`config.mk`:
```
export PLATFORM = asap7
export DESIGN_NAME = lvt_bram_exerciser
export DESIGN_NICKNAME = d
export VERILOG_FILES = /design/src/rtl/lvt_bist_pkg.sv /design/src/rtl/lvt_rd_checker.sv /design/src/rtl/lvt_bram_exerciser.sv
export SDC_FILE = /design/constraint.sdc
export NUM_CORES = 1
export LEC_CHECK = 0
export CAP_MARGIN = 30
export CORE_MARGIN = 1
export CORE_UTILIZATION = 60
export CORNER = TC
export DETAILED_ROUTE_END_ITERATION = 6
export DONT_BUFFER_PORTS = 1
export PLACE_DENSITY = 0.83
export SLEW_MARGIN = 10
export SYNTH_ARGS = -nofsm -noshare
export SYNTH_HDL_FRONTEND = slang
export SYNTH_SLANG_ARGS = --single-unit
```
`constraint.sdc`:
```
# times in ps, capacitances in fF
create_clock -name clk -period 710 [get_ports clk]
set_input_delay 0 -clock clk [delete_from_list [all_inputs] [get_ports clk]]
set_output_delay 0 -clock clk [all_outputs]
set_load 2 [all_outputs]
```
`src/rtl/lvt_bist_pkg.sv`:
```
//-----------------------------------------------------------------------------
// Module      : lvt_bist_pkg
// Description : Shared state encoding, data-pattern function and constants
//               for the lvt_bram exerciser.
// Revision    : 1.0 - initial release
//-----------------------------------------------------------------------------
`default_nettype none

package lvt_bist_pkg;

  localparam int ERR_CNT_W = 16;

  typedef enum logic [2:0] {
    ST_IDLE  = 3'd0,
    ST_FILL  = 3'd1,
    ST_OVR   = 3'd2,
    ST_READ  = 3'd3,
    ST_DRAIN = 3'd4,
    ST_DONE  = 3'd5
  } bist_state_e;

  // Callers zero-extend the address into the 64-bit operand and truncate the result.
  function automatic logic [63:0] pat_d(input logic [63:0] addr, input logic [63:0] pat);
    return addr ^ pat;
  endfunction

endpackage

`default_nettype wire

```
`src/rtl/lvt_rd_checker.sv`:
```
//-----------------------------------------------------------------------------
// Module      : lvt_rd_checker
// Description : Read-latency address pipe, expected-value compare, saturating
//               error counter and first-error address latch.
// Revision    : 1.0 - initial release
//-----------------------------------------------------------------------------
`default_nettype none

module lvt_rd_checker
  import lvt_bist_pkg::*;
#(
  parameter int                    ADDR_WIDTH = 8,
  parameter int                    DATA_WIDTH = 8,
  parameter int                    RD_LATENCY = 1,
  parameter logic [DATA_WIDTH-1:0] PAT1       = 'hA5,
  parameter logic [DATA_WIDTH-1:0] PAT2       = 'h3C
) (
  input  logic                  clk,
  input  logic                  rst_n,
  input  logic                  clear,
  input  logic                  issue,
  input  logic [ADDR_WIDTH-1:0] issue_addr,
  input  logic [DATA_WIDTH-1:0] rd_data,
  output logic                  mismatch,
  output logic [ERR_CNT_W-1:0]  err_count,
  output logic [ADDR_WIDTH-1:0] first_err_addr
);

  logic [RD_LATENCY-1:0] r_vld;
  logic [ADDR_WIDTH-1:0] r_addr [RD_LATENCY];
  logic [ERR_CNT_W-1:0]  r_err_count;
  logic [ADDR_WIDTH-1:0] r_first_err_addr;

  logic [ADDR_WIDTH-1:0] w_exit_addr;
  logic [DATA_WIDTH-1:0] w_exp;

  always_ff @(posedge clk or negedge rst_n) begin
    if (!rst_n) begin
      r_vld <= '0;
      for (int i = 0; i < RD_LATENCY; i++) begin
        r_addr[i] <= '0;
      end
    end else begin
      r_vld[0]  <= issue & ~clear;
      r_addr[0] <= issue_addr;
      for (int i = 1; i < RD_LATENCY; i++) begin
        r_vld[i]  <= r_vld[i-1] & ~clear;
        r_addr[i] <= r_addr[i-1];
      end
    end
  end

  // Odd words keep their fill value; even words end with the port-1 overwrite.
  assign w_exit_addr = r_addr[RD_LATENCY-1];
  assign w_exp       = w_exit_addr[0] ? DATA_WIDTH'(pat_d(64'(w_exit_addr), 64'(PAT1)))
                                      : DATA_WIDTH'(pat_d(64'(w_exit_addr), 64'(PAT2)));
  assign mismatch    = r_vld[RD_LATENCY-1] && (rd_data != w_exp);

  always_ff @(posedge clk or negedge rst_n) begin
    if (!rst_n) begin
      r_err_count      <= '0;
      r_first_err_addr <= '0;
    end else if (clear) begin
      r_err_count      <= '0;
      r_first_err_addr <= '0;
    end else if (mismatch) begin
      if (r_err_count != '1) begin
        r_err_count <= r_err_count + ERR_CNT_W'(1);
      end
      if (r_err_count == '0) begin
        r_first_err_addr <= w_exit_addr;
      end
    end
  end

  assign err_count      = r_err_count;
  assign first_err_addr = r_first_err_addr;

endmodule

`default_nettype wire

```
`src/rtl/lvt_bram_exerciser.sv`:
```
//-----------------------------------------------------------------------------
// Module      : lvt_bram_exerciser
// Description : Fill / same-address overwrite / readback BIST sequencer for a
//               2-write 1-read live-value-table memory.
// Revision    : 1.0 - initial release
//-----------------------------------------------------------------------------
`default_nettype none

module lvt_bram_exerciser
  import lvt_bist_pkg::*;
#(
  parameter int                    ADDR_WIDTH = 8,
  parameter int                    DATA_WIDTH = 8,
  parameter int                    NUM_WORDS  = 64,
  parameter int                    RD_LATENCY = 1,
  parameter logic [DATA_WIDTH-1:0] PAT0       = 'h5A,
  parameter logic [DATA_WIDTH-1:0] PAT1       = 'hA5,
  parameter logic [DATA_WIDTH-1:0] PAT2       = 'h3C
) (
  input  logic                  clk,
  input  logic                  rst_n,
  input  logic                  start,
  output logic [ADDR_WIDTH-1:0] wr0_addr,
  output logic [DATA_WIDTH-1:0] wr0_data,
  output logic                  wr0_en,
  output logic [ADDR_WIDTH-1:0] wr1_addr,
  output logic [DATA_WIDTH-1:0] wr1_data,
  output logic                  wr1_en,
  output logic [ADDR_WIDTH-1:0] rd0_addr,
  output logic                  rd0_en,
  input  logic [DATA_WIDTH-1:0] rd0_data,
  output logic                  busy,
  output logic                  done,
  output logic                  pass,
  output logic [ERR_CNT_W-1:0]  err_count,
  output logic [ADDR_WIDTH-1:0] first_err_addr
);

  // Headroom so the counter also covers the drain phase for narrow address widths.
  localparam int                 c_CNT_W      = ADDR_WIDTH + 3;
  localparam logic [c_CNT_W-1:0] c_FILL_LAST  = c_CNT_W'(NUM_WORDS / 2 - 1);
  localparam logic [c_CNT_W-1:0] c_WORD_LAST  = c_CNT_W'(NUM_WORDS - 1);
  localparam logic [c_CNT_W-1:0] c_DRAIN_LAST = c_CNT_W'(RD_LATENCY - 1);

  function automatic logic [DATA_WIDTH-1:0] dat(input logic [ADDR_WIDTH-1:0] a,
                                                input logic [DATA_WIDTH-1:0] p);
    return DATA_WIDTH'(pat_d(64'(a), 64'(p)));
  endfunction

  bist_state_e           r_state, w_state_n;
  logic [c_CNT_W-1:0]    r_cnt, w_cnt_n;
  logic                  w_start_go;

  logic [ADDR_WIDTH-1:0] w_even_addr, w_pair_addr;
  logic [ADDR_WIDTH-1:0] r_wr0_addr, w_wr0_addr, r_wr1_addr, w_wr1_addr, r_rd0_addr, w_rd0_addr;
  logic [DATA_WIDTH-1:0] r_wr0_data, w_wr0_data, r_wr1_data, w_wr1_data;
  logic                  r_wr0_en, w_wr0_en, r_wr1_en, w_wr1_en, r_rd0_en, w_rd0_en;
  logic                  r_busy, w_busy, r_done, w_done, r_pass, w_pass;

  logic                  w_mismatch;
  logic [ERR_CNT_W-1:0]  w_err_count;
  logic [ADDR_WIDTH-1:0] w_first_err_addr;

  assign w_start_go = (r_state == ST_IDLE) && start;

  always_comb begin
    w_state_n = r_state;
    w_cnt_n   = r_cnt;
    case (r_state)
      ST_IDLE: begin
        w_cnt_n = '0;
        if (start) w_state_n = ST_FILL;
      end
      ST_FILL: begin
        w_cnt_n = r_cnt + c_CNT_W'(1);
        if (r_cnt == c_FILL_LAST) begin
          w_state_n = ST_OVR;
          w_cnt_n   = '0;
        end
      end
      ST_OVR: begin
        w_cnt_n = r_cnt + c_CNT_W'(1);
        if (r_cnt == c_WORD_LAST) begin
          w_state_n = ST_READ;
          w_cnt_n   = '0;
        end
      end
      ST_READ: begin
        w_cnt_n = r_cnt + c_CNT_W'(1);
        if (r_cnt == c_WORD_LAST) begin
          w_state_n = ST_DRAIN;
          w_cnt_n   = '0;
        end
      end
      ST_DRAIN: begin
        w_cnt_n = r_cnt + c_CNT_W'(1);
        if (r_cnt == c_DRAIN_LAST) begin
          w_state_n = ST_DONE;
          w_cnt_n   = '0;
        end
      end
      ST_DONE: begin
        w_state_n = ST_IDLE;
        w_cnt_n   = '0;
      end
      default: begin
        w_state_n = ST_IDLE;
        w_cnt_n   = '0;
      end
    endcase
  end

  // Port outputs are decoded from the next state so they are registered yet aligned with it.
  assign w_even_addr = ADDR_WIDTH'(w_cnt_n << 1);
  assign w_pair_addr = ADDR_WIDTH'(w_cnt_n & ~c_CNT_W'(1));

  always_comb begin
    w_wr0_en   = 1'b0;
    w_wr0_addr = '0;
    w_wr0_data = '0;
    w_wr1_en   = 1'b0;
    w_wr1_addr = '0;
    w_wr1_data = '0;
    w_rd0_en   = 1'b0;
    w_rd0_addr = '0;
    case (w_state_n)
      ST_FILL: begin
        w_wr0_en   = 1'b1;
        w_wr0_addr = w_even_addr;
        w_wr0_data = dat(w_even_addr, PAT0);
        w_wr1_en   = 1'b1;
        w_wr1_addr = w_even_addr | ADDR_WIDTH'(1);
        w_wr1_data = dat(w_even_addr | ADDR_WIDTH'(1), PAT1);
      end
      ST_OVR: begin
        if (!w_cnt_n[0]) begin
          w_wr0_en   = 1'b1;
          w_wr0_addr = w_pair_addr;
          w_wr0_data = dat(w_pair_addr, PAT1);
        end else begin
          w_wr1_en   = 1'b1;
          w_wr1_addr = w_pair_addr;
          w_wr1_data = dat(w_pair_addr, PAT2);
        end
      end
      ST_READ: begin
        w_rd0_en   = 1'b1;
        w_rd0_addr = ADDR_WIDTH'(w_cnt_n);
      end
      default: ;
    endcase
  end

  assign w_busy = (w_state_n != ST_IDLE);
  assign w_done = (w_state_n == ST_DONE);

  // The final compare can land in the last drain cycle, so fold in this cycle's mismatch.
  always_comb begin
    w_pass = r_pass;
    if (w_start_go) begin
      w_pass = 1'b0;
    end else if (w_state_n == ST_DONE) begin
      w_pass = (w_err_count == '0) && !w_mismatch;
    end
  end

  always_ff @(posedge clk or negedge rst_n) begin
    if (!rst_n) begin
      r_state    <= ST_IDLE;
      r_cnt      <= '0;
      r_wr0_en   <= 1'b0;
      r_wr0_addr <= '0;
      r_wr0_data <= '0;
      r_wr1_en   <= 1'b0;
      r_wr1_addr <= '0;
      r_wr1_data <= '0;
      r_rd0_en   <= 1'b0;
      r_rd0_addr <= '0;
      r_busy     <= 1'b0;
      r_done     <= 1'b0;
      r_pass     <= 1'b0;
    end else begin
      r_state    <= w_state_n;
      r_cnt      <= w_cnt_n;
      r_wr0_en   <= w_wr0_en;
      r_wr0_addr <= w_wr0_addr;
      r_wr0_data <= w_wr0_data;
      r_wr1_en   <= w_wr1_en;
      r_wr1_addr <= w_wr1_addr;
      r_wr1_data <= w_wr1_data;
      r_rd0_en   <= w_rd0_en;
      r_rd0_addr <= w_rd0_addr;
      r_busy     <= w_busy;
      r_done     <= w_done;
      r_pass     <= w_pass;
    end
  end

  lvt_rd_checker #(
    .ADDR_WIDTH (ADDR_WIDTH),
    .DATA_WIDTH (DATA_WIDTH),
    .RD_LATENCY (RD_LATENCY),
    .PAT1       (PAT1),
    .PAT2       (PAT2)
  ) u_rd_checker (
    .clk            (clk),
    .rst_n          (rst_n),
    .clear          (w_start_go),
    .issue          (r_rd0_en),
    .issue_addr     (r_rd0_addr),
    .rd_data        (rd0_data),
    .mismatch       (w_mismatch),
    .err_count      (w_err_count),
    .first_err_addr (w_first_err_addr)
  );

  assign wr0_addr       = r_wr0_addr;
  assign wr0_data       = r_wr0_data;
  assign wr0_en         = r_wr0_en;
  assign wr1_addr       = r_wr1_addr;
  assign wr1_data       = r_wr1_data;
  assign wr1_en         = r_wr1_en;
  assign rd0_addr       = r_rd0_addr;
  assign rd0_en         = r_rd0_en;
  assign busy           = r_busy;
  assign done           = r_done;
  assign pass           = r_pass;
  assign err_count      = w_err_count;
  assign first_err_addr = w_first_err_addr;

endmodule

`default_nettype wire

```
==> results of run 1 <==
==> logic make-up (layout without fill, tap and decap cells) <==
| logic type | Yosys count | after routing | share of synthesized area |
|---|---|---|---|
| AO/OA/AOI/OAI | 72 | 72 | 0.138 |
| XOR/XNOR | 15 | 15 | 0.0368 |
| buffers and inverters | 113 | 110 | 0.0961 |
| flip-flops | 89 | 89 | 0.516 |
| other | 2 | 91 | 0.00134 |
| AND/OR/NAND/NOR | 137 | 137 | 0.212 |
==> per-layer routing <==
| metal | track usage | share of wire |
|---|---|---|
| M4 | 0.0326 | 0.14 |
| M2 | 0.209 | 0.32 |
| M3 | 0.190 | 0.51 |
| M5 | 0.0308 | 0.038 |
| M7 | 0 | 0 |
| M6 | 0 | 0 |
==> cells in the mapped netlist, types with 8 or more instances <==
cell / instances / area share
OAI21x1: 10 / 0.018
AND5x1: 8 / 0.014
OR2x2: 10 / 0.013
NOR2x1: 17 / 0.023
OAI22x1: 10 / 0.022
NAND2x1: 8 / 0.011
OR4x1: 10 / 0.016
XOR2x2: 9 / 0.022
OR5x1: 8 / 0.014
AND4x1: 10 / 0.016
DFFASRHQNx1: 89 / 0.52
BUFx2: 12 / 0.013
INVx1: 87 / 0.058
AO21x1: 23 / 0.031
AND2x2: 11 / 0.015
OR3x1: 20 / 0.027
AND3x1: 21 / 0.028
==> flip-flops by register name, summed over array words and instances, names as in the netlist <==
register,count
r_state,3
pass,1
wr1_en,1
wr1_addr,8
wr1_data,5
u_rd_checker.r_vld,1
u_rd_checker.first_err_addr,8
u_rd_checker.r_addr,8
wr0_addr,7
done,1
wr0_en,1
u_rd_checker.err_count,16
r_cnt,11
rd0_addr,8
rd0_en,1
wr0_data,8
busy,1
==> power by group <==
part / switching (mW) / leakage (nW) / total, mW / internal (mW)
Combinational: 0.00688 / 34.1 / 0.00884 / 0.00193
Clock: 0.0491 / 1.48 / 0.0742 / 0.0251
Sequential: 0.0000291 / 14.5 / 0.0947 / 0.0946
Total: 0.0560 / 50.1 / 0.178 / 0.122
==> metrics by stage <==
| stage | setup slack, ps | power, mW | hold slack, ps |
|---|---|---|---|
| finish | 288 | 0.178 | 4.55 |
| global route | 278 | 0.183 | 1.81 |
| CTS | 291 | 0.178 | 2.35 |
| detailed placement | 298 | 0.103 | -19.3 |
| global placement | 302 | 0.103 | -19.5 |
| floorplan | 367 | 0.103 | -21.2 |
==> repair_timing <==
action                     in CTS  in global routing
setup buffers                   0                  0
hold endpoints to repair       96                  0
hold buffers                    6                  0
setup endpoints to repair       0                  0
==> worst paths after layout <==
check                      depth (start not counted)             startpoint  slack (ps)                                    end
setup / recovery                                   5   r_state[2]$_DFF_PN0_         288  u_rd_checker.err_count[1]$_DFFE_PN0P_
min in group asynchronous                          5                  rst_n           8  u_rd_checker.err_count[9]$_DFFE_PN0P_
hold reg to reg                                    1  rd0_addr[4]$_DFF_PN0_          51       u_rd_checker.r_addr[4]$_DFF_PN0_
hold / removal                                     4                  start           5  u_rd_checker.err_count[8]$_DFFE_PN0P_
setup reg to reg                                   5   r_state[2]$_DFF_PN0_         288  u_rd_checker.err_count[1]$_DFFE_PN0P_
max in group asynchronous                          5                  rst_n         652                  wr0_data[4]$_DFF_PN0_
==> worst max-delay path, delay by kind of cell, from the launching register on <==
| kind | cells | cell delay, ps |
|---|---|---|
| AND/OR/NAND/NOR | 3 | 222 |
| flip-flops | 1 | 95 |
| AO/OA/AOI/OAI | 2 | 77 |
==> cell type report <==
| cell class | instances | share of cell area |
|---|---|---|
| clock buffers | 13 | 0.0152 |
| clock inverters | 3 | 0.00410 |
| inverters | 88 | 0.0543 |
| multi-input cells | 224 | 0.356 |
| flip-flops and latches | 89 | 0.475 |
| well taps | 76 | 0.0312 |
| tie cells | 91 | 0.0560 |
| repair buffers | 6 | 0.00902 |
==> flow_summary.ini, run 1 <==
[global_route]
grt_pass1_vias = 3715
grt_first_pass_wirelength_mm = 1.85
grt_start_max_net_pins = 90
grt_overflow_total = 0
grt_use_total = 0.0937

[worst_setup_path]
critPathLaunchType = register
path_cells = AND4x1 -> OR4x1 -> OR3x1 -> OA211x2 -> OAI21x1
setup.worst_path.class = reg -> reg
critPathSlowestCell = DFFASRHQNx1
arrival_ps = 469
path_max_fanout = 24
critPathRequiredTime_ps = 757
crit_path_end_kind = register
cpPeakStageDelay_ps = 95

[final_layout]
syn2layout_area_growth_pct = 8.72
design_area_um2 = 71.1
nets = 520
layout_common_cells = 89 x DFFASRHQNx1, 89 x TIEHIx1, 87 x INVx1
final-seq-area_um2 = 33.7
multi_input_comb_area_um2 = 25.3
diodes = 0
fillers = 503
layout-drive-gt1-share = 0.177
fin_cells = 590
utilization = 0.668

[placed_design]
placed_area_um2 = 69.1
placed_cells_incl_taps = 568
gp_congestion = 0.575
port_buffers = 0
hpwl_um = 856

[drt]
m2_length_um = 371
wl_m4_um = 162
wl_mm = 1.17
first_pass_iters = 6
route.m3.wl_um = 591
wl_per_cell_um = 1.98
drtIter0Drc = 144
vias = 4185
ant_nets = 0
viasPerCell = 7.09
drc = 0

[timing]
tns_ps = 0
min_period_ps = 422
hold_viol_final = 0
final.period_utilization = 0.594
fin_worst_skew_ps = 6.40
maxSlewViolCount = 0
setup_violations = 0
max_freq_mhz = 2370
rsz0062_at_grt = no
worstMarginPinSlew_ps = 189
max_slew_margin = 0.410

[synthesis]
ys_ff_latch = 89
yosysWarningCount = 1
synth_ff_type = DFFASRHQNx1
yosysSeqAreaShare = 0.516
syn_avg_cell_area_um2 = 0.153
synth-async-reset-ratio = 1.00
syn_area_um2 = 65.4
yosysUniqueCellTypes = 44
syn_inst = 428

[die]
initial_core_util = 0.615
dieHeight_um = 12.4
fp-row-count = 38
dieArea_um2 = 155
die_x_um = 12.4
ioPinCount = 81
core_um2 = 106

[run_status]
outcome = completed

[clock_tree]
path_clk_slew_ps = 42
h-tree-depth = 3
cts_root_buf = BUFx2
cts_tree = built
clock-sinks = 89
cts_buffers = 9
clockBufferDepth = 2
clock_latency_ps = 68

[flow_run]
drv_cap = 0

[min_path]
min_path_type = in -> reg

[pwr]
cellPowerDensity_mw_per_mm2 = 2500
leakage_nw = 50.1
peakVddDrop_mv = 1.32
Power figures use the tool's default switching activity.
==> run 2: changes to the inputs <==
--- a/config.mk
+++ b/config.mk
@@ -7,7 +7,7 @@
 export LEC_CHECK = 0
 export CAP_MARGIN = 30
 export CORE_MARGIN = 1
-export CORE_UTILIZATION = 60
+export CORE_UTILIZATION = 57
 export CORNER = TC
 export DETAILED_ROUTE_END_ITERATION = 6
 export DONT_BUFFER_PORTS = 1
==> constraint.sdc (replaced) <==
# times in ps, capacitances in fF
create_clock -name clk -period 370 [get_ports clk]
set_input_delay 0 -clock clk [delete_from_list [all_inputs] [get_ports clk]]
set_output_delay 0 -clock clk [all_outputs]
set_load 2 [all_outputs]
==> run 2 against run 1 <==
Compared with the run above:
- final cell count up 3.1%
- critical path type unchanged
- largest cell class unchanged
- largest power group unchanged
- critical path depth unchanged
- hold slack worse by 1.5 ps
- routed wire length up 4.4%
- highest routed layer unchanged
- global-route usage down 0.056 points
- clock-buffer cell count down 2
- non-clock buffer count up 16
- design area up 3.3%
- clock power up 140%
- register-to-register slack worse by 280 ps
- first-iteration DRC count up 15%
- sequential power up 92%
==> flow_summary.ini, run 2 (synthesized netlist as in run 1, its figures left out) <==
[global_route]
grt_start_max_net_pins = 90
grt_pass1_vias = 3906
grt_first_pass_wirelength_mm = 1.96
grt_overflow_total = 0
grt_use_total = 0.0931

[drt]
first_pass_iters = 4
wl_m4_um = 173
route.m3.wl_um = 625
vias = 4293
wl_per_cell_um = 2.01
drc = 0
m2_length_um = 380
drtIter0Drc = 166
wl_mm = 1.22
ant_nets = 0
viasPerCell = 7.06

[final_layout]
layout_common_cells = 89 x DFFASRHQNx1, 89 x TIEHIx1, 87 x INVx1
nets = 536
design_area_um2 = 73.4
syn2layout_area_growth_pct = 12.3
largest_register_ffs = 16
diodes = 0
layout-drive-gt1-share = 0.202
fin_cells = 608

[clock_tree]
h-tree-depth = 3
cts_tree = built
path_clk_slew_ps = 28
clock_latency_ps = 66
clock-sinks = 89
cts_buffers = 9
clockBufferDepth = 2
cts_root_buf = BUFx4

[timing]
hold_viol_final = 0
tns_ps = 0
holdWs_ps = 3.00
max_freq_mhz = 2800
worstMarginPinSlew_ps = 148
fin_worst_skew_ps = 5.30
rsz0062_at_grt = no
setup_violations = 0
maxSlewViolCount = 0
max_slew_margin = 0.538
final.period_utilization = 0.967
min_period_ps = 358

[pwr]
swShare = 0.310
cellPowerDensity_mw_per_mm2 = 5160
p_switching_mw = 0.117
leakage_nw = 54.2
pwr-share-seq = 0.482
clockPowerShare = 0.474
peakVddDrop_mv = 3.13
internal-power_mw = 0.261
comb_power_share = 0.045

[placed_design]
hpwl_um = 921
gp_congestion = 0.587
placed_area_um2 = 70.5
port_buffers = 0
placed_cells_incl_taps = 586

[worst_setup_path]
cpPeakStageDelay_ps = 90
setup.worst_path.class = reg -> reg
critPathRequiredTime_ps = 420
cp_top_family = simple AND/OR/NAND/NOR gates
crit_top_cell = AO21x1
path_cells = AND4x1 -> BUFx3 -> AO21x1 -> AND5x1 -> AO21x1
path_max_fanout = 23
critPathSlowestCell = DFFASRHQNx1
critical_path_buf_inv_count = 1
arrival_ps = 407
crit_path_end_kind = register
critPathLaunchType = register

[die]
core_um2 = 112
ioPinCount = 81
dieHeight_um = 12.7
dieArea_um2 = 162
initial_core_util = 0.584
fp-row-count = 39
die_x_um = 12.7

[min_path]
min_path_type = in -> reg

[run_status]
outcome = completed

[flow_run]
drv_cap = 0
[run 2: cell type report]
cell class	instances	area [um2]
Clock buffer	11	1.33
Clock inverter	5	0.933
Fill cell	521	38.6
Inverter	88	3.86
Multi-Input combinational cell	224	25.3
Sequential cell	89	33.7
Tap cell	78	2.27
Tie cell	91	3.98
Timing Repair Buffer	22	2.04
[run 2: metrics by stage]
| stage | worst slack [ps] | power [mW] | utilization |
|---|---|---|---|
| 2_1_floorplan | 27.4 | 0.198 | - |
| 3_3_place_gp | 26.1 | 0.198 | 0.630 |
| 3_5_place_dp | 18.9 | 0.198 | 0.630 |
| 4_1_cts | 16.1 | 0.380 | 0.656 |
| 5_1_grt | 5.41 | 0.390 | 0.656 |
| 6_report | 12.3 | 0.379 | 0.656 |
[run 2: power by group through the flow]
stage | Combinational [mW] | Sequential (mW) | Clock, mW
finish | 0.0170 | 0.182 | 0.179
detailed placement | 0.00956 | 0.189 | 0
global route | 0.0184 | 0.182 | 0.190
global placement | 0.00948 | 0.189 | 0
CTS | 0.0166 | 0.182 | 0.180
floorplan | 0.00970 | 0.189 | 0
[run 2: what timing repair did]
action / CTS / global route
hold buffers: 6 / 0
setup buffers: 0 / 0
hold endpoints to repair: 98 / 0
[run 2: worst paths after layout]
check	cells past startpoint	startpoint	slack, ps	to
min	5	start	3	wr1_addr[0]$_DFF_PN0_
min reg2reg	1	rd0_addr[5]$_DFF_PN0_	54	u_rd_checker.r_addr[5]$_DFF_PN0_
max	5	r_state[2]$_DFF_PN0_	12	u_rd_checker.err_count[11]$_DFFE_PN0P_
max reg2reg	5	r_state[2]$_DFF_PN0_	12	u_rd_checker.err_count[11]$_DFFE_PN0P_
max in group asynchronous	5	rst_n	314	wr1_addr[4]$_DFF_PN0_
min in group asynchronous	5	rst_n	3	u_rd_checker.err_count[8]$_DFFE_PN0P_
[run 2: worst min-delay path: cells and delay by family]
kind                   cells  cell delay [ps]
AO/OA/AOI/OAI              1               14
buffers and inverters      3               52
AND/OR/NAND/NOR            1               17
[run 2: metal layers]
layer / vias up / track usage / part of all wire
M1: 1538 / - / -
M5: 0 / 0.0270 / 0.035
M6: 0 / 0 / 0
M7: - / 0 / 0
M2: 2326 / 0.202 / 0.31
M3: 368 / 0.192 / 0.51
M4: 61 / 0.0371 / 0.14
==> run 3: changes to the inputs <==
--- a/config.mk
+++ b/config.mk
@@ -12,6 +12,7 @@
 export DETAILED_ROUTE_END_ITERATION = 6
 export DONT_BUFFER_PORTS = 1
 export PLACE_DENSITY = 0.83
+export RECOVER_POWER = 25
 export SLEW_MARGIN = 10
 export SYNTH_ARGS = -nofsm -noshare
 export SYNTH_HDL_FRONTEND = slang
==> run 3 against run 2 <==
Compared with the run above:
- the flow now finishes with violations (slew limit)
- sequential cell count stayed put
- register-to-register slack barely moved
- critical path type unchanged
- critical endpoint unchanged
- via count stayed put
==> flow_summary.ini, run 3 (synthesized netlist as in run 1, its figures left out) <==
[run_status]
outcome = complete, but fails checks
violations = slew limit

[drt]
wl_mm = 1.22
viasPerCell = 7.06
route.m3.wl_um = 625
drc = 0
vias = 4293
wl_m4_um = 173
highest_layer = M5
drtIter0Drc = 166
m2_length_um = 380
first_pass_iters = 4
ant_nets = 0
wl_per_cell_um = 2.01

[die]
die_x_um = 12.7
core_um2 = 112
initial_core_util = 0.584
fp-row-count = 39
dieHeight_um = 12.7
ioPinCount = 81
dieArea_um2 = 162

[global_route]
grt_use_total = 0.0931
grt_pass1_vias = 3906
grt_start_max_net_pins = 90
grt_first_pass_wirelength_mm = 1.96
grt_overflow_total = 0

[pwr]
leakage_nw = 53.9
cellPowerDensity_mw_per_mm2 = 5170
peakVddDrop_mv = 3.13

[clock_tree]
path_clk_slew_ps = 28
cts_root_buf = BUFx4
cts_buffers = 9
h-tree-depth = 3
clockBufferDepth = 2
cts_tree = built
clock-sinks = 89
clock_latency_ps = 66

[worst_setup_path]
critical_path_buf_inv_count = 1
critPathLaunchType = register
crit_path_end_kind = register
setup.worst_path.class = reg -> reg
critPathSlowestCell = DFFASRHQNx1
cp_top_family = simple AND/OR/NAND/NOR gates
path_cells = AND4x1 -> BUFx3 -> AO21x1 -> AND5x1 -> AO21x1
path_depth = 5
crit_top_cell = AO21x1
r2r_cells = 5
path_max_fanout = 23
cpPeakStageDelay_ps = 90
critPathRequiredTime_ps = 420
arrival_ps = 407

[final_layout]
nets = 536
multi_input_comb_area_um2 = 25.3
final-seq-area_um2 = 33.7
layout_common_cells = 89 x DFFASRHQNx1, 89 x TIEHIx1, 87 x INVx1
utilization = 0.654
fillers = 523
diodes = 0
layout-drive-gt1-share = 0.202
syn2layout_area_growth_pct = 12.0
largest_register_ffs = 16

[timing]
worstMarginPinSlew_ps = 393
rsz0062_at_grt = no
maxSlewViolCount = 90
min_period_ps = 358
fin_worst_skew_ps = 5.30
hold_viol_final = 0
holdWs_ps = 3.00
max_freq_mhz = 2800
max_slew_margin = -0.229
timing.final.ws_setup_ps = 12.3
tns_ps = 0
final.period_utilization = 0.967
setup_violations = 0

[flow_run]
drv_cap = 0

[min_path]
whs_path_depth = 5
min_path_type = in -> reg

[placed_design]
port_buffers = 0
dp_slack_ps = 18.9
gp_congestion = 0.587
hpwl_um = 921
run 3: cell types whose count changed in the layout (fill, tap and decap cells not counted):
cell	delta
BUFx2	+1
BUFx8	-2
BUFx4	+1
run 3: final timing paths:
path / slack (ps) / from / endpoint
setup / recovery: 12 / r_state[2]$_DFF_PN0_ / u_rd_checker.err_count[11]$_DFFE_PN0P_
hold / removal: 3 / start / wr1_addr[0]$_DFF_PN0_
setup reg to reg: 12 / r_state[2]$_DFF_PN0_ / u_rd_checker.err_count[11]$_DFFE_PN0P_
hold reg to reg: 54 / rd0_addr[5]$_DFF_PN0_ / u_rd_checker.r_addr[5]$_DFF_PN0_
max in group asynchronous: 216 / rst_n / wr1_addr[4]$_DFF_PN0_
min in group asynchronous: 74 / rst_n / u_rd_checker.err_count[8]$_DFFE_PN0P_
run 3: where the power goes:
group / leakage [nW] / switching (mW) / total (mW) / internal [mW]
Clock: 2.33 / 0.104 / 0.179 / 0.0753
Sequential: 14.5 / 0.0000239 / 0.183 / 0.183
Combinational: 37.1 / 0.0132 / 0.0164 / 0.00315
Total: 53.9 / 0.117 / 0.379 / 0.261
run 3: worst min-delay path: cells and delay by family:
| kind | cells | cell delay (ps) |
|---|---|---|
| AO/OA/AOI/OAI | 1 | 14 |
| buffers and inverters | 3 | 52 |
| AND/OR/NAND/NOR | 1 | 17 |
run 3: metrics by stage:
step	power, mW	cell area, um2	instances
after global routing	0.390	73.3	608
after CTS	0.380	73.4	608
after global placement	0.198	70.5	586
after floorplan	0.198	69.3	517
after detailed placement	0.198	70.5	586
final	0.379	73.3	608
run 3: cell type report:
class,instances,area share
Sequential cell,89,0.460
Multi-Input combinational cell,224,0.345
Tie cell,91,0.0543
Inverter,88,0.0527
Tap cell,78,0.0310
Timing Repair Buffer,22,0.0255
Clock buffer,11,0.0181
Clock inverter,5,0.0127
run 3: timing repair:
item                                    CTS  global route
endpoints found under the setup margin    0             0
hold endpoints to repair                 98             0
setup buffers                             0             0
hold buffers                              6             0
run 3: routing by layer:
| metal | up-vias | GRT usage |
|---|---|---|
| M7 | - | 0 |
| M3 | 368 | 0.192 |
| M6 | 0 | 0 |
| M2 | 2326 | 0.202 |
| M5 | 0 | 0.0270 |
| M1 | 1538 | - |
| M4 | 61 | 0.0371 |
